[config.mk]
export PLATFORM = asap7
export DESIGN_NAME = rx_byte_fifo
export DESIGN_NICKNAME = d
export VERILOG_FILES = /design/src/rtl/rx_byte_fifo.sv
export SDC_FILE = /design/constraint.sdc
export NUM_CORES = 1
export LEC_CHECK = 0
export BUFFER_PORTS_ARGS = -buffer_cell BUFx2_ASAP7_75t_R
export CORE_UTILIZATION = 52
export CORNER = TC
export CTS_BUF_LIST = BUFx8_ASAP7_75t_R
export CTS_CLUSTER_SIZE = 25
export DETAILED_ROUTE_END_ITERATION = 8
export HOLD_SLACK_MARGIN = 5.0
export PLACE_DENSITY = 0.74
export SYNTH_ARGS = -nofsm -noshare
export SYNTH_HDL_FRONTEND = slang
export SYNTH_SLANG_ARGS = --single-unit
[constraint.sdc]
# times in ps, capacitances in fF
create_clock -name clk -period 270 [get_ports clk]
set_clock_uncertainty 5 [all_clocks]
set_input_delay 13.5 -clock clk [delete_from_list [all_inputs] [get_ports clk]]
set_output_delay 13.5 -clock clk [all_outputs]
set_load 10 [all_outputs]
[src/rtl/rx_byte_fifo.sv]
// -----------------------------------------------------------------------------
// rx_byte_fifo
//   Receive-side byte buffer for the UART receiver. A byte is captured on the
//   rising edge of the receiver's done strobe and stored in a 2**DEPTH_LOG2
//   entry FIFO. The host reads it through a first-word-fall-through
//   valid/ready interface. A byte that arrives while the FIFO is full, with
//   no pop in the same cycle, is dropped and sets a sticky overflow flag.
//
// Parameters
//   DEPTH_LOG2      log2 of FIFO depth (default 4 -> 16 entries)
//   WATERMARK       almost-full threshold in entries (only with the macro)
//
// Ports
//   clk             system clock, all logic on posedge
//   reset           asynchronous, active-high reset
//   i_rx_done       receiver byte-complete strobe (pulse or level)
//   i_rx_data       received byte, valid while i_rx_done is high
//   o_data          head-of-FIFO byte, 8'h00 when o_valid is low
//   o_valid         FIFO non-empty
//   i_ready         consumer takes o_data this cycle
//   o_count         current occupancy, 0..DEPTH
//   o_full          occupancy == DEPTH
//   o_empty         occupancy == 0
//   o_overflow      sticky overrun flag
//   i_clr_overflow  synchronous clear of o_overflow
//   o_almost_full   registered (occupancy >= WATERMARK), only with the macro
//
// Configuration macro
//   RX_FIFO_WATERMARK_EN  adds the WATERMARK parameter, the o_almost_full
//                         port and its comparator.
// -----------------------------------------------------------------------------
module rx_byte_fifo #(
  parameter int DEPTH_LOG2 = 4
`ifdef RX_FIFO_WATERMARK_EN
  , parameter int WATERMARK = 12
`endif
) (
  input  logic                  clk,
  input  logic                  reset,
  input  logic                  i_rx_done,
  input  logic [7:0]            i_rx_data,
  output logic [7:0]            o_data,
  output logic                  o_valid,
  input  logic                  i_ready,
  output logic [DEPTH_LOG2:0]   o_count,
  output logic                  o_full,
  output logic                  o_empty,
  output logic                  o_overflow,
  input  logic                  i_clr_overflow
`ifdef RX_FIFO_WATERMARK_EN
  , output logic                o_almost_full
`endif
);

  localparam int DEPTH = 2 ** DEPTH_LOG2;
  localparam int PW    = DEPTH_LOG2 + 1;

  logic [7:0]            mem [DEPTH];
  logic [PW-1:0]         wr_ptr;
  logic [PW-1:0]         rd_ptr;
  logic [PW-1:0]         count;
  logic                  r_done_d;
  logic                  push_req;
  logic                  pop;
  logic                  do_push;
  logic                  overrun;
  logic                  full;
  logic                  empty;

  // r_done_d resets to 1 so a done level already high at reset release is
  // not mistaken for a new byte.
  assign push_req = i_rx_done & ~r_done_d;

  // Pointers carry one extra wrap bit: equal pointers mean empty, equal
  // index with differing wrap bit means full.
  assign count = wr_ptr - rd_ptr;
  assign empty = (wr_ptr == rd_ptr);
  assign full  = (wr_ptr[DEPTH_LOG2] != rd_ptr[DEPTH_LOG2]) &&
                 (wr_ptr[DEPTH_LOG2-1:0] == rd_ptr[DEPTH_LOG2-1:0]);

  // A pop frees the head slot this same edge, so a full FIFO can still
  // accept a byte when the consumer reads at the same time.
  assign pop     = ~empty & i_ready;
  assign do_push = push_req & (~full | pop);
  assign overrun = push_req & full & ~pop;

  assign o_valid = ~empty;
  assign o_empty = empty;
  assign o_full  = full;
  assign o_count = count;
  assign o_data  = empty ? 8'h00 : mem[rd_ptr[DEPTH_LOG2-1:0]];

  always_ff @(posedge clk or posedge reset) begin
    if (reset) begin
      r_done_d <= 1'b1;
    end else begin
      r_done_d <= i_rx_done;
    end
  end

  // Storage is not reset; stale contents are unreachable once the
  // pointers are cleared.
  always_ff @(posedge clk) begin
    if (do_push) begin
      mem[wr_ptr[DEPTH_LOG2-1:0]] <= i_rx_data;
    end
  end

  always_ff @(posedge clk or posedge reset) begin
    if (reset) begin
      wr_ptr <= '0;
      rd_ptr <= '0;
    end else begin
      if (do_push) begin
        wr_ptr <= wr_ptr + 1'b1;
      end
      if (pop) begin
        rd_ptr <= rd_ptr + 1'b1;
      end
    end
  end

  // A new overrun takes priority over a clear in the same cycle.
  always_ff @(posedge clk or posedge reset) begin
    if (reset) begin
      o_overflow <= 1'b0;
    end else if (overrun) begin
      o_overflow <= 1'b1;
    end else if (i_clr_overflow) begin
      o_overflow <= 1'b0;
    end
  end

`ifdef RX_FIFO_WATERMARK_EN
  logic [PW-1:0] count_next;

  // Compare against the occupancy this edge will produce so the flag
  // changes on the same edge as o_count.
  assign count_next = count + PW'(do_push) - PW'(pop);

  always_ff @(posedge clk or posedge reset) begin
    if (reset) begin
      o_almost_full <= 1'b0;
    end else begin
      o_almost_full <= (count_next >= PW'(WATERMARK));
    end
  end
`endif

endmodule

==> impl_metrics.json, run 1 <==
{
  "status": "complete, but fails checks",
  "violations": "negative setup slack",
  "yosysSeqAreaShare_pct": 41.12,
  "grt_setup_unrepaired": "yes",
  "cp_top_family": "buffers and inverters",
  "portBuffers": 29,
  "yosysWarnings": 1,
  "diodes": 0,
  "drt-initial-drc-count": 129,
  "fin_tns_setup_ps": -10652,
  "hold_viol": 0,
  "grt_pass1_wl_um": 3388,
  "power.internal_mw": 2.625,
  "num_vias": 7169,
  "ir_drop_v": 0.01423,
  "cts_inserted_buffers": 17,
  "hp-class": "in -> reg",
  "worstPathRequired_ps": 252,
  "io-pin-count": 30,
  "drive_above_1_share_pct": 50.70,
  "cp_common_cell": "BUFx6f",
  "fill_cells": 908,
  "tightest_slew_ps": 131.3,
  "ys_ff_latch": 140,
  "final_cells": 954,
  "timing.final.crit_share_pct": 137.5,
  "crit_cells": 8,
  "period_needed_ps": 371.3,
  "cts_tree": "done",
  "start_kind": "flip-flop",
  "cp_max_fo": 10,
  "pwr-share-seq_pct": 32.7,
  "max_cap_violations": 0,
  "netlist_instances": 752,
  "synth.avg_cell_area_um2": 0.1354,
  "power_leakage_nw": 112.1,
  "clockRootBuffer": "BUFx8",
  "die_height_um": 15.99,
  "ctsLongestPathBuffers": 2,
  "r2r-start": "rd_ptr[1]$_DFFE_PP0P_",
  "startpoint": "rd_ptr[0]$_DFFE_PP0P_",
  "wl_um": 2193,
  "cp_slowest_stage_delay_ps": 72,
  "pwr-share-comb_pct": 55.0,
  "core_area_um2": 191.8,
  "synth.cell_area_um2": 101.8,
  "track_usage_pct": 10.31,
  "fmax_mhz": 2693,
  "switching_share_pct": 38.34,
  "dpl-instance-area_um2": 109.8,
  "total_power_mw": 4.257,
  "grt.overflow.total": 0,
  "die_area_um2": 255.8,
  "critical_path_buf_inv_count": 4,
  "p_per_area_nw_per_um2": 35510,
  "worstReg2RegEnd": "mem[15][0]$_DFFE_PP_",
  "ys.flop_type": "DFFHQNx1",
  "clk_pin_slew_worst_paths_ps": 18,
  "h-tree-depth": 4,
  "wl_per_cell_um": 2.299,
  "clkSinkCount": 140,
  "slew_headroom_pct": 58.98,
  "power.switching_mw": 1.632,
  "setup_violations": 154,
  "viasPerCell": 7.515,
  "clock_power_share_pct": 12.3,
  "cp_cell_sequence": "BUFx6f > INVx8 > BUFx6f > NAND2x1 > OA211x2 > OR4x1 > AND3x4 > BUFx6f",
  "clkLatencyLatePin_ps": 63,
  "grt_pass1_vias": 6500,
  "die-width_um": 15.99,
  "ys_async_sr_fraction_pct": 8.571,
  "rrSetupSlack_ps": -75,
  "cp_slowest_cell": "DFFASRHQNx1",
  "nets": 854,
  "num_rows": 51,
  "drc": 0,
  "yosys.cell_types.count": 32,
  "ant_nets": 0,
  "grt_max_degree": 23,
  "worst_slack_ps": -101.3,
  "initial_core_util_pct": 53.09,
  "whs_ps": 9.189,
  "path_class": "reg -> out",
  "dpl.hpwl_um": 1470,
  "routabilityCongestion": 0.5888,
  "worstPathArrival_ps": 353,
  "drt_first_pass_iters": 4,
  "area_growth_pct": 17.71,
  "r2r_cells": 10,
  "crit_end": "o_data[5]",
  "placed_cells": 885,
  "final_area_um2": 119.9,
  "worstSetupEndpointType": "output port",
  "slew_violations": 0
}
==> Yosys cell counts (all sizes together), types with 2 or more instances <==
cell       instances  area, um^2
AOI211            15       2.624
FA                 2      0.4082
OA211             33       3.849
OR3                9      0.7873
AND2              29       2.537
INV               31       1.385
OAI21              3      0.3499
OR5               13       1.516
OA21             129       13.17
DFFASRHQN         12       4.549
BUF               72       6.896
XNOR2             12       1.983
MAJ                2      0.2624
NAND2            162       14.17
AND3               9      0.7873
AOI21              9       1.050
XOR2               6      0.9769
OR2               16       1.400
AO32               7      0.8165
OR4               13       1.327
DFFHQN           128       37.32
AO21              36       3.149
==> through the flow <==
step	setup slack [ps]	utilization (%)
2_1_floorplan	-92.38	-
3_5_place_dp	-41.86	57.24
4_1_cts	-99.19	61.95
6_report	-101.3	62.49
5_1_grt	-107.8	62.49
3_3_place_gp	-38.26	57.24
==> cells by family (layout without fill, tap and decap cells) <==
group / after synthesis / after routing / share of synthesized area (%)
AOI/OAI and AO/OA: 232 / 232 / 24.55
xor gates and xnor gates: 18 / 18 / 2.906
adders and majority gates: 4 / 4 / 0.6586
buffers and inverters: 103 / 192 / 8.132
DFF: 140 / 140 / 41.12
other: 1 / 12 / 0.04295
and+or+nand+nor: 254 / 254 / 22.59
==> area by class of cell <==
cell class	instances	area, um^2	share of cell area [%]
multi-input cells	508	53.83	44.90
flip-flops and latches	140	41.87	34.93
clock inverters	14	2.012	1.678
repair buffers	129	13.97	11.65
clock buffers	18	3.149	2.627
tie cells	12	0.5249	0.4378
well taps	102	2.974	2.481
inverters	31	1.545	1.289
==> state kept, by name (all words and copies together), names as in the netlist <==
register	cells
mem	128
o_overflow	1
r_done_d	1
rd_ptr	5
wr_ptr	5
==> worst min-delay path by stage <==
stage	from	end	slack, ps	cells past startpoint
after floorplan	i_rx_done	r_done_d$_DFF_PP1_	-2	0
after detailed placement	i_rx_done	r_done_d$_DFF_PP1_	18	1
after CTS	i_ready	rd_ptr[1]$_DFFE_PP0P_	7	4
after global routing	i_ready	rd_ptr[1]$_DFFE_PP0P_	8	4
final	i_ready	rd_ptr[1]$_DFFE_PP0P_	9	4
after global placement	i_rx_done	r_done_d$_DFF_PP1_	17	1
==> worst min-delay path, cell delays in order <==
cell and delay [ps]:
BUFx2 13, BUFx2 19, AND3x2 34, XNOR2x1 11
==> power by group through the flow <==
stage / clock (mW) / combinational, mW / sequential (mW)
floorplan: 0 / 1.79 / 1.38
global placement: 0 / 2.09 / 1.41
detailed placement: 0 / 2.10 / 1.41
CTS: 0.525 / 2.29 / 1.39
global route: 0.544 / 2.42 / 1.41
finish: 0.524 / 2.34 / 1.39
==> cells in the final DEF (no fill, tap or decap), types with 26 or more instances in the layout <==
cell type,n
INVx1,26
OA211x2,33
BUFx2,35
OA21x2,129
DFFHQNx1,128
NAND2x2,32
BUFx6f,44
AND2x2,28
NAND2x1,130
BUFx3,43
AO21x1,33
==> repair_timing <==
item / CTS / global route
hold buffers: 21 / 0
resized for setup: 51 / 17
setup buffers: 10 / 3
pin swaps: 6 / 13
cloned: 4 / 2
hold endpoints to repair: 144 / 0
setup endpoints to repair: 154 / 155
==> layer usage <==
metal | up-vias | GRT usage (%) | routed length [um]
M1 | 2701 | - | -
M2 | 4041 | 24.74 | 869
M3 | 394 | 21.25 | 1116
M4 | 33 | 2.208 | 179
M5 | 0 | 1.711 | 27
M6 | 0 | 0 | 0
M7 | - | 0 | 0
Note: power is estimated with default switching activity, not from simulation.
==> inputs of run 2 (changes only) <==
Settings changed: SETUP_SLACK_MARGIN from default to 30.0.
==> run 2 against run 1 <==
Against the previous run:
- the flow still finishes with violations (negative setup slack)
- cell count is 0.84% lower
- maximum frequency is 0.66% lower
- critical path depth stayed put
- core utilization is 1.0 points lower
- worst hold slack better by 3.2 ps
- flip-flop and latch count stayed put
- die area stayed put
- count of clock-buffer cells in the layout stayed put
==> impl_metrics.json, run 2 (synthesis gave the netlist of run 1 again) <==
{
  "status": "complete, but fails checks",
  "violations": "negative setup slack",
  "period_needed_ps": 373.8,
  "grt_util_m4_pct": 2.843,
  "cts_tree": "done",
  "ir_drop_v": 0.01555,
  "final_area_um2": 117.9,
  "ctsLongestPathBuffers": 2,
  "drive_above_1_share_pct": 49.88,
  "dpl.hpwl_um": 1399,
  "ant_nets": 0,
  "h-tree-depth": 4,
  "wl_m4_um": 178,
  "cp_max_fo": 9,
  "startpoint": "rd_ptr[0]$_DFFE_PP0P_",
  "dpl-instance-area_um2": 109.7,
  "r2r-start": "rd_ptr[0]$_DFFE_PP0P_",
  "num_rows": 51,
  "num_vias": 6831,
  "worstPathRequired_ps": 252,
  "whs_ps": 12.39,
  "nets": 846,
  "grt_setup_unrepaired": "yes",
  "placed_cells": 886,
  "portBuffers": 29,
  "hold_viol": 0,
  "initial_core_util_pct": 53.09,
  "drt_first_pass_iters": 4,
  "diodes": 0,
  "use_m3_pct": 20.00,
  "die_height_um": 15.99,
  "grt.overflow.total": 0,
  "fin_tns_setup_ps": -6302,
  "slew_violations": 0,
  "m2_length_um": 787,
  "fill_cells": 919,
  "drt-initial-drc-count": 151,
  "total_power_mw": 4.163,
  "path_class": "reg -> out",
  "route.m3.wl_um": 1033,
  "slew_headroom_pct": 58.68,
  "grt_max_degree": 30,
  "die-width_um": 15.99,
  "post-place-ws_ps": -51.97,
  "worst_slack_ps": -103.8,
  "fmax_mhz": 2675,
  "hold_path.startpoint": "i_rx_data[4]",
  "track_usage_pct": 9.907,
  "wl_per_cell_um": 2.150,
  "core_area_um2": 191.8,
  "clockRootBuffer": "BUFx8",
  "drc": 0,
  "die_area_um2": 255.8,
  "grt_pass1_vias": 6385,
  "grt_pass1_wl_um": 3274,
  "worstSetupEndpointType": "output port",
  "p_per_area_nw_per_um2": 35310,
  "grt.busiest_layer": "M2",
  "setup_violations": 154,
  "clkSinkCount": 140,
  "viasPerCell": 7.221,
  "timing.final.crit_share_pct": 138.4,
  "mostFrequentLayoutCells": "131 x NAND2x1, 129 x OA21x2, 128 x DFFHQNx1, 40 x BUFx3, 39 x BUFx6f",
  "routabilityCongestion": 0.5812,
  "tightest_slew_ps": 132.2,
  "worstPathArrival_ps": 355,
  "clkLatencyLatePin_ps": 63,
  "largest_register_ffs": 128,
  "hp-class": "in -> reg",
  "clk_pin_slew_worst_paths_ps": 16,
  "grt_use_m2_pct": 23.10,
  "area_growth_pct": 15.76,
  "wl_um": 2034,
  "max_cap_violations": 0,
  "start_kind": "flip-flop",
  "fin_util_pct": 61.45,
  "io-pin-count": 30,
  "final_cells": 946,
  "cts_inserted_buffers": 17,
  "power_leakage_nw": 109.4,
  "layout_commonest_cell": "NAND2x1"
}
## run 2: final timing paths
path	end	slack, ps	cells after the start
setup / recovery	o_count[4]	-104	8
hold / removal	mem[6][4]$_DFFE_PP_	12	3
setup reg to reg	rd_ptr[4]$_DFFE_PP0P_	-45	8
hold reg to reg	mem[15][1]$_DFFE_PP_	60	2
max in group asynchronous	wr_ptr[3]$_DFFE_PP0P_	191	7
min in group asynchronous	r_done_d$_DFF_PP1_	14	6
## run 2: critical path, stage by stage, from the launching register on
cell and delay [ps]:
DFFASRHQNx1 67, BUFx6f 30, INVx8 14, AND2x4 23
FAx1 33, MAJx2 35, MAJx2 24, XNOR2x2 36
BUFx6f 23
## run 2: report_power, final
group	switching [mW]	leakage (nW)	internal, mW
combinational	1.10	73.1	1.18
clock	0.252	5.64	0.249
sequential	0.246	30.6	1.14
## run 2: repair_timing
| item | CTS | global route |
|---|---|---|
| pin swaps | 3 | 1 |
| setup endpoints to repair | 155 | 155 |
| hold buffers | 22 | 0 |
| cloned | 1 | 0 |
| gates resized for setup | 48 | 4 |
| setup buffers | 4 | 1 |
| hold endpoints to repair | 144 | 0 |
## run 2: layer usage
metal	share of wire (%)	up-vias
M1	-	2682
M2	39	3798
M3	51	321
M4	8.8	30
M5	1.7	0
M6	0	0
M7	0	-
## run 2: cell type report
class	count	area, um^2	share of cell area (%)
flip-flops and latches	140	41.87	35.52
inverters	31	1.560	1.323
multi-input cells	508	53.76	45.60
repair inverters	1	0.08748	0.07420
well taps	102	2.974	2.523
tie cells	12	0.5249	0.4452
repair buffers	120	12.58	10.67
clock buffers	18	3.149	2.671
clock inverters	14	1.385	1.175
==> inputs of run 3 (changes only) <==
Settings changed: PLACE_DENSITY 0.74 to 0.81.
==> run 3 against run 2 <==
Against the previous run:
- count of clock-buffer cells in the layout unchanged
- routed wire length increased by 18%
- non-clock buffer count increased by 35
- register-to-register slack got worse by 27 ps
- the run still ends with negative setup slack unresolved
==> impl_metrics.json, run 3 (synthesis gave the netlist of run 1 again) <==
{
  "ctsLongestPathBuffers": 2,
  "wl_um": 2409,
  "mostFrequentLayoutCells": "129 x OA21x2, 128 x DFFHQNx1, 113 x NAND2x2, 64 x BUFx3, 49 x NAND2x1",
  "drive_above_1_share_pct": 63.07,
  "max_cap_violations": 0,
  "routed.top_layer": "M5",
  "fill_cells": 726,
  "wl_m4_um": 272,
  "die-width_um": 15.99,
  "whs_path_depth": 3,
  "drc": 0,
  "slew_violations": 0,
  "drt_first_pass_iters": 4,
  "hold_path.startpoint": "i_rx_data[5]",
  "grt.overflow.total": 0,
  "worstPathArrival_ps": 351,
  "diodes": 0,
  "routabilityCongestion": 0.5863,
  "clk_pin_slew_worst_paths_ps": 18,
  "die_area_um2": 255.8,
  "h-tree-depth": 4,
  "cp_max_fo": 5,
  "grt_max_degree": 20,
  "timing.final.crit_share_pct": 136.8,
  "slew_headroom_pct": 57.81,
  "io-pin-count": 30,
  "cts_tree": "done",
  "worstSetupEndpointType": "output port",
  "hold_viol": 0,
  "layout_commonest_cell": "OA21x2",
  "hp-class": "in -> reg",
  "largest_register_ffs": 128,
  "r2r_cells": 10,
  "m2_length_um": 822,
  "fmax_mhz": 2706,
  "ir_drop_v": 0.01514,
  "rrSetupSlack_ps": -72,
  "worst_slack_ps": -99.49,
  "setup_violations": 155,
  "core_area_um2": 191.8,
  "portBuffers": 29,
  "whs_ps": 7.281,
  "clkSinkCount": 140,
  "grt_setup_unrepaired": "yes",
  "route.m3.wl_um": 1281,
  "num_vias": 7387,
  "start_kind": "flip-flop",
  "worstReg2RegEnd": "mem[1][5]$_DFFE_PP_",
  "total_power_mw": 4.494,
  "tightest_slew_ps": 135.0,
  "viasPerCell": 7.522,
  "power_leakage_nw": 129.3,
  "p_per_area_nw_per_um2": 34810,
  "wl_per_cell_um": 2.453,
  "violations": "negative setup slack",
  "r2r-start": "rd_ptr[0]$_DFFE_PP0P_",
  "clkLatencyLatePin_ps": 64,
  "grt_pass1_vias": 6821,
  "die_height_um": 15.99,
  "worstPathRequired_ps": 252,
  "drt-initial-drc-count": 141,
  "min_to": "mem[0][5]$_DFFE_PP_",
  "initial_core_util_pct": 53.09,
  "nets": 882,
  "area_growth_pct": 26.77,
  "period_needed_ps": 369.5,
  "grt_pass1_wl_um": 3604,
  "num_rows": 51,
  "clockRootBuffer": "BUFx8",
  "path_class": "reg -> out",
  "track_usage_pct": 11.03,
  "status": "complete, but fails checks",
  "cts_inserted_buffers": 17,
  "ant_nets": 0,
  "dpl.hpwl_um": 1450
}
run 3: cell count changes in the layout (fill, tap and decap cells not counted), sizes merged:
cell | before | now
INV | 45 | 44
CKINVDC | 1 | 3
BUF | 138 | 173
run 3: where the power goes:
group	switching (mW)	total, mW	internal [mW]
Sequential	0.311	1.45	1.14
Combinational	1.17	2.52	1.35
Clock	0.269	0.523	0.255
run 3: cell type report:
cell class	instances	area, um^2	area share, %
clock buffers	18	3.149	2.439
inverters	31	1.560	1.208
repair buffers	155	17.93	13.89
multi-input cells	508	58.92	45.64
repair inverters	2	0.1895	0.1468
well taps	102	2.974	2.304
flip-flops and latches	140	41.87	32.43
tie cells	12	0.5249	0.4065
clock inverters	14	1.983	1.536
run 3: metal layers:
metal | global-route usage, % | vias to the layer above
M1 | - | 2753
M2 | 24.86 | 4090
M3 | 23.43 | 506
M4 | 3.357 | 38
M5 | 1.648 | 0
M6 | 0 | 0
M7 | 0 | -
run 3: per-stage QoR:
stage | TNS [ps] | area, um^2 | utilization (%) | setup slack [ps] | instances
final | -9968 | 129.1 | 67.30 | -99.49 | 982
after global routing | -10348 | 129.1 | 67.30 | -108.9 | 982
after CTS | -7587 | 123.1 | 64.14 | -97.28 | 974
after detailed placement | -3935 | 110.4 | 57.57 | -47.37 | 892
after global placement | -3450 | 110.4 | 57.57 | -44.53 | 892
after floorplan | -3582 | 107.6 | - | -92.38 | 763
run 3: timing repair:
action | 4_1_cts | 5_1_grt
pin swaps | 14 | 12
hold buffers | 21 | 0
endpoints found under the setup margin | 155 | 155
setup buffers | 9 | 6
gates resized for setup | 116 | 86
hold endpoints to repair | 144 | 0
gates cloned | 20 | 2
run 3: critical path: stages, from the launching register on:
cell	delay, ps
DFFASRHQNx1	64
BUFx3	25
BUFx6f	18
BUFx6f	17
AND2x4	18
AO21x1	17
AOI211x1	19
OR4x1	40
OA211x2	40
BUFx6f	25
run 3: worst max-delay path by stage:
stage,cells after the start,slack [ps],start,to
CTS,8,-97,rd_ptr[0]$_DFFE_PP0P_,o_data[3]
global route,8,-109,rd_ptr[0]$_DFFE_PP0P_,o_count[2]
finish,9,-99,rd_ptr[0]$_DFFE_PP0P_,o_data[7]
detailed placement,8,-47,rd_ptr[0]$_DFFE_PP0P_,o_count[4]
global placement,8,-45,rd_ptr[0]$_DFFE_PP0P_,o_count[4]
floorplan,3,-92,wr_ptr[0]$_DFFE_PP0P_,o_count[1]
